<file path="src/rtl/inst_prefetch.sv">
// Instruction prefetcher: sequential fetch over a single-outstanding bus into a small
// circular queue, with redirect flushing the queue and discarding an in-flight response.
package inst_prefetch_pkg;
  typedef logic [31:0] addr_t;
  typedef logic [31:0] inst_t;

  localparam addr_t PCINIT = 32'h8000_0000;

  typedef struct packed {
    logic  valid;
    addr_t addr;
  } ibus_req_t;

  typedef struct packed {
    logic  addr_ok;
    logic  data_ok;
    inst_t data;
  } ibus_resp_t;
endpackage

// state  | meaning
// S_IDLE | no bus transaction; issues when the queue has room and no redirect
// S_REQ  | request presented (ireq.valid=1), waiting for addr_ok
// S_WAIT | address accepted, waiting for data_ok
// S_DROP | transaction made stale by a redirect; response is discarded
module inst_prefetch
  import inst_prefetch_pkg::*;
#(
  parameter int DEPTH   = 4,
  parameter int PC_STEP = 4
) (
  input  logic                       clk,
  input  logic                       rst,
  input  ibus_resp_t                 iresp,
  output ibus_req_t                  ireq,
  input  logic                       redirect,
  input  addr_t                      redirect_pc,
  output logic                       out_valid,
  input  logic                       out_ready,
  output inst_t                      out_inst,
  output addr_t                      out_pc,
  output logic [$clog2(DEPTH+1)-1:0] count,
  output logic                       busy
);
  localparam int PW = $clog2(DEPTH);
  localparam int CW = $clog2(DEPTH + 1);
  localparam logic [CW-1:0] FULL = CW'(DEPTH);
  localparam addr_t STEP = addr_t'(PC_STEP);

  typedef enum logic [1:0] {S_IDLE, S_REQ, S_WAIT, S_DROP} state_t;

  state_t        state_q, state_d;
  ibus_req_t     req_q, req_d;
  addr_t         fetch_pc_q, fetch_pc_d;
  logic [PW-1:0] head_q, head_d, tail_q, tail_d;
  logic [CW-1:0] count_q, count_d;
  inst_t         inst_mem_q [DEPTH];
  inst_t         inst_mem_d [DEPTH];
  addr_t         pc_mem_q   [DEPTH];
  addr_t         pc_mem_d   [DEPTH];
  logic          push, pop;

  always_comb begin
    state_d    = state_q;
    req_d      = req_q;
    fetch_pc_d = fetch_pc_q;
    head_d     = head_q;
    tail_d     = tail_q;
    count_d    = count_q;
    inst_mem_d = inst_mem_q;
    pc_mem_d   = pc_mem_q;
    push       = 1'b0;
    pop        = (count_q != '0) && out_ready && !redirect;

    case (state_q)
      S_IDLE: begin
        if (count_q < FULL && !redirect) begin
          req_d.valid = 1'b1;
          req_d.addr  = fetch_pc_q;
          state_d     = S_REQ;
        end
      end
      S_REQ, S_WAIT: begin
        if (redirect) begin
          // A response landing in the redirect cycle is already stale.
          if (iresp.data_ok) begin
            req_d.valid = 1'b0;
            state_d     = S_IDLE;
          end else begin
            if (iresp.addr_ok) req_d.valid = 1'b0;
            state_d = S_DROP;
          end
        end else if (iresp.data_ok) begin
          push        = 1'b1;
          fetch_pc_d  = fetch_pc_q + STEP;
          req_d.valid = 1'b0;
          state_d     = S_IDLE;
        end else if (iresp.addr_ok) begin
          req_d.valid = 1'b0;
          state_d     = S_WAIT;
        end
      end
      S_DROP: begin
        if (iresp.addr_ok) req_d.valid = 1'b0;
        if (iresp.data_ok) begin
          req_d.valid = 1'b0;
          state_d     = S_IDLE;
        end
      end
    endcase

    if (push) begin
      inst_mem_d[tail_q] = iresp.data;
      pc_mem_d[tail_q]   = req_q.addr;
      tail_d             = tail_q + PW'(1);
    end

    if (redirect) begin
      fetch_pc_d = redirect_pc;
      head_d     = tail_q;
      count_d    = '0;
    end else begin
      if (pop) head_d = head_q + PW'(1);
      count_d = count_q + CW'(push) - CW'(pop);
    end
  end

  always_ff @(posedge clk or posedge rst) begin
    if (rst) begin
      state_q    <= S_IDLE;
      req_q      <= '{valid: 1'b0, addr: PCINIT};
      fetch_pc_q <= PCINIT;
      head_q     <= '0;
      tail_q     <= '0;
      count_q    <= '0;
      inst_mem_q <= '{default: '0};
      pc_mem_q   <= '{default: '0};
    end else begin
      state_q    <= state_d;
      req_q      <= req_d;
      fetch_pc_q <= fetch_pc_d;
      head_q     <= head_d;
      tail_q     <= tail_d;
      count_q    <= count_d;
      inst_mem_q <= inst_mem_d;
      pc_mem_q   <= pc_mem_d;
    end
  end

  assign ireq      = req_q;
  assign out_valid = (count_q != '0);
  assign out_inst  = inst_mem_q[head_q];
  assign out_pc    = pc_mem_q[head_q];
  assign count     = count_q;
  assign busy      = (state_q != S_IDLE);
endmodule

</file>
<file path="config.mk">
export PLATFORM = ihp-sg13g2
export DESIGN_NAME = inst_prefetch
export DESIGN_NICKNAME = d
export VERILOG_FILES = /design/src/rtl/inst_prefetch.sv
export SDC_FILE = /design/constraint.sdc
export NUM_CORES = 1
export LEC_CHECK = 0
export ABC_CLOCK_PERIOD_IN_PS = 17300
export BUFFER_PORTS_ARGS = -buffer_cell sg13g2_buf_2
export CORE_MARGIN = 25
export CORE_UTILIZATION = 63
export DETAILED_ROUTE_END_ITERATION = 7
export MAX_ROUTING_LAYER = Metal4
export PLACE_DENSITY = 0.89
export SETUP_SLACK_MARGIN = 0.05
export SYNTH_ARGS = -nofsm -noshare
export SYNTH_HDL_FRONTEND = slang
export SYNTH_SLANG_ARGS = --single-unit
export TNS_END_PERCENT = 10
</file>
<file path="constraint.sdc">
create_clock -name clk -period 17.3 [get_ports clk]
set_input_delay 0.865 -clock clk [delete_from_list [all_inputs] [get_ports clk]]
set_output_delay 0.865 -clock clk [all_outputs]
set_load 0.05 [all_outputs]
</file>
==> summary.md, run 1 <==
| Metric | Value |
|---|---|
| Status | finished clean |
| Total number of tap cells | 0 |
| Register-to-register setup slack | between 15,000 and 20,000 ps |
| Clock buffer count from CTS | between 50 and 60 |
| Remaining global-route overflow | 0 |
| Pre-Repair DR Iteration Count | 4 |
| Layout Cells excl Fill | approximately 1.2k |
| WL Metal4 | 610 µm |
| I/O pin count | 172 |
| Via count of the first global-routing pass | 9,650 |
| Number of nets in the final layout | 1,311 |
| Worst path most repeated cell | buf_1 |
| Max capacitance violation total | 0 |
| R2r startpoint | state_q[0] |
| Fraction of layout cells with a size suffix above 1 | 18.8% |
| Standard cell with the maximum stage delay on the critical path | dfrbpq_1 |
| Max-fanout violation count | 0 |
| Number of hold-slack violations in the final timing report | 0 |
| Gp weighted congestion | 0.661 |
| HPWL Detailed | roughly 35,000 µm |
| Metal2 WL | 25,200 µm |
| Filler instances | 1,533 |
| Sink count of the clock tree | 330 |
| Effective utilization at floorplan | between 60% and 70% |
| Worst hold path depth | 2 |
| Global Route Usage Sum | a little over an eighth |
| Placeable core area | roughly 0.042 mm² |
| Clock share of power | 20.8% |
| Post-synth net total | slightly above 1k |
| Overall via count from detail_route | 8,708 |
| Final setup violation count | 0 |
| Actual transition at the worst max-transition pin | 414 ps |
| Critical path launch point type | flop |
| Worst-Skew Late Latency | 320 ps |
| Via density | between 6 and 7 |
| Layout Skew | 8.01 ps |
| Final worst-path cycle share | between 15 and 20% |
| Internal cell power | ~2.3 mW |
| CP Cell Sequence | buf_1 -> buf_1 -> buf_1 -> buf_1 -> mux4_1 -> buf_2 |
| Power per Cell Area | approximately 100 mW/mm² |
| Count of hold-fix buffers inserted at cts | 0 |
| Placed inst area | approximately 0.028 mm² |
| Clock-pin transition on the worst setup and hold timing paths | roughly 20 ps |
| Worst Reg2Reg Path Length in Cells | 8 |
| Die outline height | 257 µm |
| Multi-input combinational cell area | about 0.0096 mm² |
| Reg power frac | 50.3% |
| Peak supply drop | 1.13 mV |
| RSZ-0062 raised after global routing | no |
| Number of buffers inserted by post-CTS setup repair | 0 |
| Sequential-to-total area share from yosys stat | 59.6% |
| Hold slack final | 289 ps |
| Port Buf Inserts | around 170 |
| Capture instance of the worst register-to-register path | inst_mem_q[6] |
| Count of cell types in the netlist | 31 |
| Critical path class | flop to primary output |
| Hold worst-path end | pc_mem_q[31] |
| Post-synthesis cell area | between 0.02 and 0.03 mm² |
| Finished Cell Area | 0.0308 mm² |
| Antenna violation net count after detailed routing | 0 |
| Crit path required time | 16,430 ps |
| Largest net degree at the start of global routing | 9 |
| Total Die Area | 0.0663 mm² |
| Average cell area after synthesis | 28.1 µm² |
| Count of H-tree levels built during CTS | 3 |
| Antenna violations before repair | 0 |
| Clock root buffer | buf_8 |
| Gates resized, CTS repair | 0 |
| Synth-to-layout area growth | 13.5% |
| Min-delay src | pc_mem_q[31] |
| Seq. cell area | approximately 0.016 mm² |
| Headroom to the max-slew limit | 83.5% |
| Remaining DRCs | 0 |
| Yosys warning count | 1 |
| Die boundary width | around 260 µm |
| Number of buffers between clock root and the deepest sink | 3 |
| Post-Place Cells | about 1.2k |
| Final setup slack of the worst path | 14,210 ps |
| Placement-stage worst setup slack | approximately 15,000 ps |
| Total chip power | 3.21 mW |
| Maximum fanout count along the critical path | 8 |
| Initial DRC count | 492 |
| Path class of the lowest-slack min-delay path | flop to flop |
| Switching power | 0.876 mW |
| Count of mapped cells out of synthesis | 964 |
| Switching fraction of total power | 27.3% |
| Pleak | 994 nW |
| First-pass GRT wire length | 73,100 µm |
| Final WL | 48,100 µm |
| Summed negative setup slack over all endpoints | 0 ps |
| Flop and latch count out of synthesis | 330 |
| WL Metal3 | around 22,000 µm |
| Final core utilization | 72.9% |
| Combinational fraction of design power | 28.9% |
| Signal arrival time at the worst endpoint | approximately 2200 ps |
| Element type at the critical path end | primary output |
| DR WL/cell | ~39 µm |
| Shortest period the worst path allows | 3090 ps |
| Clock tree from TritonCTS | built |
| Maximum cell stage delay along the critical path | 370 ps |
| Max-slew violation total from the final report | 0 |
| Max Clk Rate | about 320 MHz |
| Number of inserted diodes | 0 |
| Number of standard-cell rows in the floorplan | between 50 and 60 |
[cell usage after synthesis (all sizes together)]
library cell	n	area, µm²
or4	2	29.0
buf	75	1260
nand3	17	154
nor2b	1	9.07
nand4	19	207
or2	3	27.2
nand3b	1	12.7
nand2	43	316
and2	6	54.4
a21oi	6	54.4
nor4	3	54.4
nor3	4	43.5
mux2	285	5170
o21ai	40	363
a21o	2	25.4
xnor2	9	131
and4	4	58.1
dfrbpq	330	16200
inv	10	54.4
nor2	11	79.8
xor2	27	392
mux4	64	2440
nand2b	2	23.6
[per-layer routing]
| layer | share of wire [%] | GRT usage (%) |
|---|---|---|
| Metal5 | 0 | - |
| Metal4 | 1.3 | 0 |
| Metal3 | 46 | 15.7 |
| Metal2 | 52 | 23.0 |
[cell families after synthesis]
kind of cell / share of synthesized area [%]
muxes: 28.1
AOI/OAI and AO/OA: 1.63
and+or+nand+nor: 3.94
buffers and inverters: 4.84
xor gates and xnor gates: 1.93
DFF: 59.6
[worst max-delay path by stage]
stage,endpoint,startpoint,cells past startpoint,slack [ps]
2_1_floorplan,count[0],rst,1,10670
3_3_place_gp,out_pc[30],head_q[1],6,14640
3_5_place_dp,out_pc[28],head_q[1],6,14550
4_1_cts,out_pc[29],head_q[1],6,14180
5_1_grt,out_pc[29],head_q[1],6,14040
6_report,out_pc[29],head_q[1],6,14210
[area by class of cell]
class,count,area share [%]
flip-flops and latches,330,52.5
multi-input cells,549,31.3
inverters,10,0.177
repair buffers,299,8.06
clock buffers,58,7.91
[placed cells by master, fill, tap and decap left out, drive strengths merged, types with 9 or more instances in the layout]
cell / count
mux2: 285
o21ai: 40
nand4: 19
xnor2: 9
nand3: 17
inv: 10
nand2: 43
xor2: 27
nor2: 11
dfrbpq: 330
buf: 357
mux4: 64
[worst max-delay path: cells and delay by family (launching register included)]
family | cells | cell delay [ps]
buf+inv | 5 | 1340
flops | 1 | 370
mux | 1 | 200
[flip-flops by register name (all words and copies together) (netlist names)]
signal,cells
count,3
fetch_pc_q,32
head_q,2
inst_mem_q,128
ireq,33
pc_mem_q,128
state_q,2
tail_q,2
[power by group through the flow]
| stage | clock, mW | combinational [mW] | sequential [mW] |
|---|---|---|---|
| final | 0.669 | 0.927 | 1.61 |
| after global routing | 0.697 | 0.976 | 1.64 |
| after CTS | 0.670 | 0.937 | 1.61 |
| after detailed placement | 0 | 0.928 | 1.61 |
| after global placement | 0 | 0.913 | 1.61 |
| after floorplan | 0 | 0.675 | 1.62 |
Power figures use the tool's default switching activity.
==> inputs of run 2 (changes only) <==
--- a/config.mk
+++ b/config.mk
@@ -5,13 +5,13 @@
 export SDC_FILE = /design/constraint.sdc
 export NUM_CORES = 1
 export LEC_CHECK = 0
-export ABC_CLOCK_PERIOD_IN_PS = 17300
+export ABC_CLOCK_PERIOD_IN_PS = 2900
 export BUFFER_PORTS_ARGS = -buffer_cell sg13g2_buf_2
 export CORE_MARGIN = 25
-export CORE_UTILIZATION = 63
+export CORE_UTILIZATION = 58
 export DETAILED_ROUTE_END_ITERATION = 7
 export MAX_ROUTING_LAYER = Metal4
-export PLACE_DENSITY = 0.89
+export PLACE_DENSITY = 0.83
 export SETUP_SLACK_MARGIN = 0.05
 export SYNTH_ARGS = -nofsm -noshare
 export SYNTH_HDL_FRONTEND = slang
==> constraint.sdc (replaced) <==
create_clock -name clk -period 2.9 [get_ports clk]
set_input_delay 0.145 -clock clk [delete_from_list [all_inputs] [get_ports clk]]
set_output_delay 0.145 -clock clk [all_outputs]
set_load 0.05 [all_outputs]
==> summary.md, run 2 (synthesis results as in run 1) <==
| Metric | Value |
|---|---|
| Remaining global-route overflow | 0 |
| Clock root buffer | buf_8 |
| Total number of tap cells | 0 |
| Global Route Usage Sum | a little under an eighth |
| Antenna violations before repair | 0 |
| Max Clk Rate | 518 MHz |
| Count of hold-fix buffers inserted at cts | 33 |
| Max capacitance violation total | 0 |
| Maximum fanout count along the critical path | 8 |
| Capture instance of the worst register-to-register path | inst_mem_q[43] |
| RSZ-0062 raised after global routing | no |
| Critical path launch point type | flop |
| First-pass GRT wire length | around 72,000 µm |
| Path class of the lowest-slack min-delay path | input pin to flop |
| I/O pin count | 172 |
| Gates resized, CTS repair | 0 |
| Max-fanout violation count | 0 |
| Count of H-tree levels built during CTS | 3 |
| Hold slack final | 42.5 ps |
| Actual transition at the worst max-transition pin | roughly 530 ps |
| DR WL/cell | between 30 and 40 µm |
| Number of buffers inserted by post-CTS setup repair | 0 |
| Die boundary width | about 270 µm |
| Worst hold path depth | 2 |
| Pre-Repair DR Iteration Count | 4 |
| Summed negative setup slack over all endpoints | 0 ps |
| Signal arrival time at the worst endpoint | between 1500 and 2000 ps |
| Placeable core area | about 0.046 mm² |
| Gp weighted congestion | roughly 0.65 |
| Number of hold-slack violations in the final timing report | 0 |
| Clock-pin transition on the worst setup and hold timing paths | 30 ps |
| Initial DRC count | 360 |
| Total Die Area | around 0.07 mm² |
| Peak supply drop | 7.72 mV |
| Max-slew violation total from the final report | 0 |
| Power per Cell Area | ~600 mW/mm² |
| Number of buffers between clock root and the deepest sink | 3 |
| Status | finished clean |
| Pleak | between 1000 and 1500 nW |
| Via density | 6.72 |
| Synth-to-layout area growth | 15.9% |
| Layout Skew | 8.14 ps |
| Overall via count from detail_route | a little under 9k |
| Number of inserted diodes | 0 |
| Sink count of the clock tree | 330 |
| Fraction of layout cells with a size suffix above 1 | 18.9% |
| Uppermost routed layer | Metal4 |
| Die outline height | 266 µm |
| Worst Reg2Reg Path Length in Cells | 7 |
| Remaining DRCs | 0 |
| Worst-Skew Late Latency | 320 ps |
| Critical path class | flop to primary output |
| Final setup violation count | 0 |
| R2r startpoint | state_q[0] |
| Min-delay src | iresp[28] |
| Number of nets in the final layout | 1,356 |
| HPWL Detailed | approximately 35,000 µm |
| Shortest period the worst path allows | 1930 ps |
| WL Metal4 | 435 µm |
| Commonest cells after routing, fill and taps aside | 330 x dfrbpq_1, 285 x mux2_1, 180 x buf_2, 130 x buf_1, 64 x mux4_1 |
| Largest net degree at the start of global routing | 9 |
| Crit path required time | 2760 ps |
| Metal2 WL | 24,800 µm |
| Final core utilization | 68.9% |
| Antenna violation net count after detailed routing | 0 |
| Final worst-path cycle share | between 60% and 70% |
| Post-Place Cells | 1,199 |
| Clock buffer count from CTS | 51 |
| Clock tree from TritonCTS | built |
| Headroom to the max-slew limit | 79.0% |
| Element type at the critical path end | primary output |
| Port Buf Inserts | between 150 and 200 |
| WL Metal3 | between 20,000 and 25,000 µm |
| Effective utilization at floorplan | 59.4% |
| Most common cell after layout, fill and taps aside | dfrbpq_1 |
| Final WL | about 47,000 µm |
| Layout Cells excl Fill | 1,291 |
| Via count of the first global-routing pass | 9,578 |
| Number of standard-cell rows in the floorplan | 56 |
| Hold worst-path end | inst_mem_q[60] |
| Register-to-register setup slack | roughly 1000 ps |
==> run 2: how the worst max path moves through the flow <==
stage	endpoint	start	cells after the start	slack, ps
6_report	out_pc[30]	head_q[0]	4	970
5_1_grt	out_inst[5]	head_q[1]	5	820
4_1_cts	out_inst[5]	head_q[1]	5	910
3_5_place_dp	inst_mem_q[40]	redirect	8	1050
3_3_place_gp	inst_mem_q[39]	redirect	8	1110
2_1_floorplan	count[0]	rst	1	1110
==> run 2: layer usage <==
layer / GRT usage [%] / vias to the layer above
Metal1: - / 4500
Metal2: 20.8 / 4092
Metal3: 14.5 / 81
Metal4: 0 / 0
Metal5: - / -
==> run 2: worst max-delay path, cell delays in order (launching register included) <==
cell,delay (ps)
dfrbpq_1,310
buf_2,240
buf_1,390
mux4_1,360
buf_2,160
==> run 2: final cells by class <==
| class | count | area (µm²) |
|---|---|---|
| flip-flops and latches | 330 | 16200 |
| multi-input cells | 549 | 9640 |
| fillers | 1812 | 14200 |
| clock buffers | 58 | 2430 |
| repair buffers | 344 | 3130 |
| inverters | 10 | 59.9 |
==> run 2: power by group <==
part | total, mW | internal, mW | switching [mW]
clock | 3.98 | 2.67 | 1.31
sequential | 9.56 | 8.69 | 0.868
combinational | 5.55 | 2.59 | 2.96
==> run 2: stage by stage <==
step	setup slack (ps)	cell area (µm²)	total power, mW
after floorplan	1110	27100	13.6
after global placement	1110	28400	15.1
after detailed placement	1050	28400	15.2
after CTS	910	31400	19.2
after global routing	818	31400	19.8
final	971	31400	19.1
==> inputs of run 3 (changes only) <==
--- a/config.mk
+++ b/config.mk
@@ -5,13 +5,14 @@
 export SDC_FILE = /design/constraint.sdc
 export NUM_CORES = 1
 export LEC_CHECK = 0
-export ABC_CLOCK_PERIOD_IN_PS = 2900
+export ABC_AREA = 1
+export ABC_CLOCK_PERIOD_IN_PS = 1600
 export BUFFER_PORTS_ARGS = -buffer_cell sg13g2_buf_2
 export CORE_MARGIN = 25
-export CORE_UTILIZATION = 58
+export CORE_UTILIZATION = 52
 export DETAILED_ROUTE_END_ITERATION = 7
 export MAX_ROUTING_LAYER = Metal4
-export PLACE_DENSITY = 0.83
+export PLACE_DENSITY = 0.79
 export SETUP_SLACK_MARGIN = 0.05
 export SYNTH_ARGS = -nofsm -noshare
 export SYNTH_HDL_FRONTEND = slang
==> constraint.sdc (replaced) <==
create_clock -name clk -period 1.6 [get_ports clk]
set_input_delay 0.08 -clock clk [delete_from_list [all_inputs] [get_ports clk]]
set_output_delay 0.08 -clock clk [all_outputs]
set_load 0.05 [all_outputs]
==> summary.md, run 3 <==
| Metric | Value |
|---|---|
| Final WL | 58,500 µm |
| I/O pin count | 172 |
| Die outline height | 278 µm |
| Sequential-to-total area share from yosys stat | 59.9% |
| Cell types with the highest counts after synthesis | 471 x nand2_1, 330 x dfrbpq_1, 309 x o21ai_1 |
| HPWL Detailed | 43,200 µm |
| Finished Cell Area | 0.0339 mm² |
| Layout Skew | 2.86 ps |
| Post-synthesis cell area | 0.0270 mm² |
| Final setup violation count | 14 |
| Total Die Area | 0.0771 mm² |
| Total number of tap cells | 0 |
| Average cell area after synthesis | 16.4 µm² |
| Count of H-tree levels built during CTS | 3 |
| Remaining DRCs | 0 |
| Actual transition at the worst max-transition pin | ~250 ps |
| Max Clk Rate | roughly 450 MHz |
| Global Route Usage Sum | 13.4% |
| Count of mapped cells out of synthesis | 1,647 |
| Overall via count from detail_route | 13.5k |
| Number of buffers between clock root and the deepest sink | 3 |
| Number of hold-slack violations in the final timing report | 0 |
| Placed inst area | 0.0300 mm² |
| Crit path required time | 1800 ps |
| Sink count of the clock tree | 330 |
| Pre-Repair DR Iteration Count | 5 |
| Clock buffer count from CTS | 51 |
| DR WL/cell | 27.6 µm |
| RSZ-0062 raised after global routing | yes |
| Power per Cell Area | between 1000 and 1500 mW/mm² |
| Max capacitance violation total | 0 |
| Capture instance of the worst register-to-register path | fetch_pc_q[31] |
| Final setup slack of the worst path | -631 ps |
| Placeable core area | 0.0506 mm² |
| Most common cell in the synthesized netlist | nand2_1 |
| Element type at the critical path end | flop |
| Clock root buffer | buf_8 |
| Filler instances | roughly 2.3k |
| Number of inserted diodes | 0 |
| Count of cell types in the netlist | 23 |
| Multi-input combinational cell area | approximately 0.0094 mm² |
| Critical path launch point type | flop |
| Violations in the final reports | negative setup slack |
| Fraction of post-synthesis cell area in the top cell type by area | about three fifths |
| Path class of the lowest-slack min-delay path | input pin to flop |
| Worst hold path depth | 3 |
| Register-to-register setup slack | -630 ps |
| Gp weighted congestion | 0.661 |
| Clock-pin transition on the worst setup and hold timing paths | 30 ps |
| Status | complete, but fails checks |
| Most common cell after layout, fill and taps aside | nand2_1 |
| Hold worst-path end | inst_mem_q[71] |
| Via density | 6.35 |
| Remaining global-route overflow | 0 |
| Post-Place Cells | around 2.0k |
| Max-slew violation total from the final report | 0 |
| Critical path class | flop to flop |
| Layout Cells excl Fill | 2,120 |
| Worst Reg2Reg Path Length in Cells | 14 |
| First-pass GRT wire length | 90,900 µm |
| Effective utilization at floorplan | 53.3% |
| Cell accounting for the most synthesized area | dfrbpq_1 |
| Final worst-path cycle share | 139% |
| Maximum fanout count along the critical path | 5 |
| Fraction of layout cells with a size suffix above 1 | 16.5% |
| Cell types occupying the most area after synthesis | dfrbpq_1 60%, nand2_1 13%, o21ai_1 10% |
| Min-delay src | iresp[7] |
| Antenna violation net count after detailed routing | 0 |
| R2r startpoint | fetch_pc_q[4] |
| Shortest period the worst path allows | 2230 ps |
| Flop and latch count out of synthesis | 330 |
| Via count of the first global-routing pass | 13.6k |
| Headroom to the max-slew limit | 90.2% |
| Number of nets in the final layout | 2,185 |
| Port Buf Inserts | 171 |
| Seq. cell area | 0.0162 mm² |
| Pleak | 1310 nW |
| Antenna violations before repair | 0 |
| Worst-Skew Late Latency | 320 ps |
| Signal arrival time at the worst endpoint | 2430 ps |
| Synth-to-layout area growth | 25.6% |
| Summed negative setup slack over all endpoints | -5760 ps |
| Max-fanout violation count | 0 |
| Post-synth net total | 1,717 |
| Die boundary width | 278 µm |
| Top_reg_cell synth | dfrbpq_1 |
| Initial DRC count | between 800 and 900 |
| Clock tree from TritonCTS | built |
| Yosys warning count | 1 |
| Largest net degree at the start of global routing | 9 |
| Peak supply drop | 20.6 mV |
| Hold slack final | 29.9 ps |
| Number of standard-cell rows in the floorplan | 59 |
| Commonest cells after routing, fill and taps aside | 467 x nand2_1, 327 x dfrbpq_1, 309 x o21ai_1, 213 x buf_2, 212 x buf_1 |
| Final core utilization | 66.9% |
run 3: cell types whose count changed after synthesis, moves of 14 or more:
| cell | previous run | this run |
|---|---|---|
| o21ai_1 | 40 | 309 |
| buf_1 | 37 | 122 |
| inv_1 | 10 | 95 |
| mux4_1 | 64 | 0 |
| buf_8 | 15 | 0 |
| a21oi_1 | 6 | 141 |
| mux2_1 | 285 | 3 |
| xor2_1 | 27 | 3 |
| nand4_1 | 19 | 5 |
| nand2_1 | 42 | 471 |
| a22oi_1 | 0 | 77 |
run 3: worst max-delay path by stage:
stage,depth (start not counted),startpoint,endpoint
after floorplan,14,fetch_pc_q[4],fetch_pc_q[31]
after global placement,14,fetch_pc_q[4],fetch_pc_q[31]
after detailed placement,14,fetch_pc_q[4],fetch_pc_q[27]
after CTS,14,fetch_pc_q[4],fetch_pc_q[31]
after global routing,14,fetch_pc_q[4],fetch_pc_q[31]
final,14,fetch_pc_q[4],fetch_pc_q[31]
run 3: critical path, stage by stage, from the launching register on:
cell and delay, ps:
dfrbpq_1 180, nand3_1 110, nor3_2 110, nand4_1 180
nor3_2 130, nand4_1 170, nor3_2 150, nand4_1 220
nor3_2 170, nand4_1 170, nor3_2 190, nand3_1 170
nand2b_2 50, nand3_1 70, nand2_1 40
run 3: cell families (layout without fill, tap and decap cells):
| group | Yosys count | count (layout) | synth area share, % |
|---|---|---|---|
| DFF | 330 | 330 | 59.9 |
| buffers and inverters | 218 | 691 | 5.25 |
| AOI/OAI and AO/OA | 532 | 532 | 18.5 |
| xor gates and xnor gates | 10 | 10 | 0.538 |
| and+or+nand+nor | 554 | 554 | 15.6 |
| muxes | 3 | 3 | 0.202 |
run 3: routing by layer:
metal	wire length, µm	up-vias	track usage, %
Metal3	25900	395	15.6
Metal1	-	6745	-
Metal4	2470	0	0.245
Metal5	0	-	-
Metal2	30200	6314	24.0
run 3: stage by stage:
stage	power, mW	worst slack (ps)
floorplan	24.3	-804
global placement	27.8	-433
detailed placement	28.2	-532
CTS	35.7	-538
global route	37.7	-823
finish	36.1	-631
run 3: layout make-up:
cell class                      instances  area share, %
Timing Repair Buffer                  538           15.7
Clock buffer                           58           7.19
Inverter                               95           1.59
Multi-Input combinational cell       1099           27.8
Sequential cell                       330           47.7
run 3: power breakdown:
group,switching [mW],internal (mW)
Clock,2.41,4.83
Sequential,1.33,16.0
Combinational,7.74,3.75
Total,11.5,24.6
run 3: what timing repair did:
| action | 4_1_cts | 5_1_grt |
|---|---|---|
| pin swaps | 6 | 14 |
| hold buffers | 56 | 1 |
| gates resized for setup | 24 | 77 |
| hold endpoints to repair | 119 | 1 |
| setup endpoints to repair | 128 | 183 |
| setup buffers | 40 | 2 |
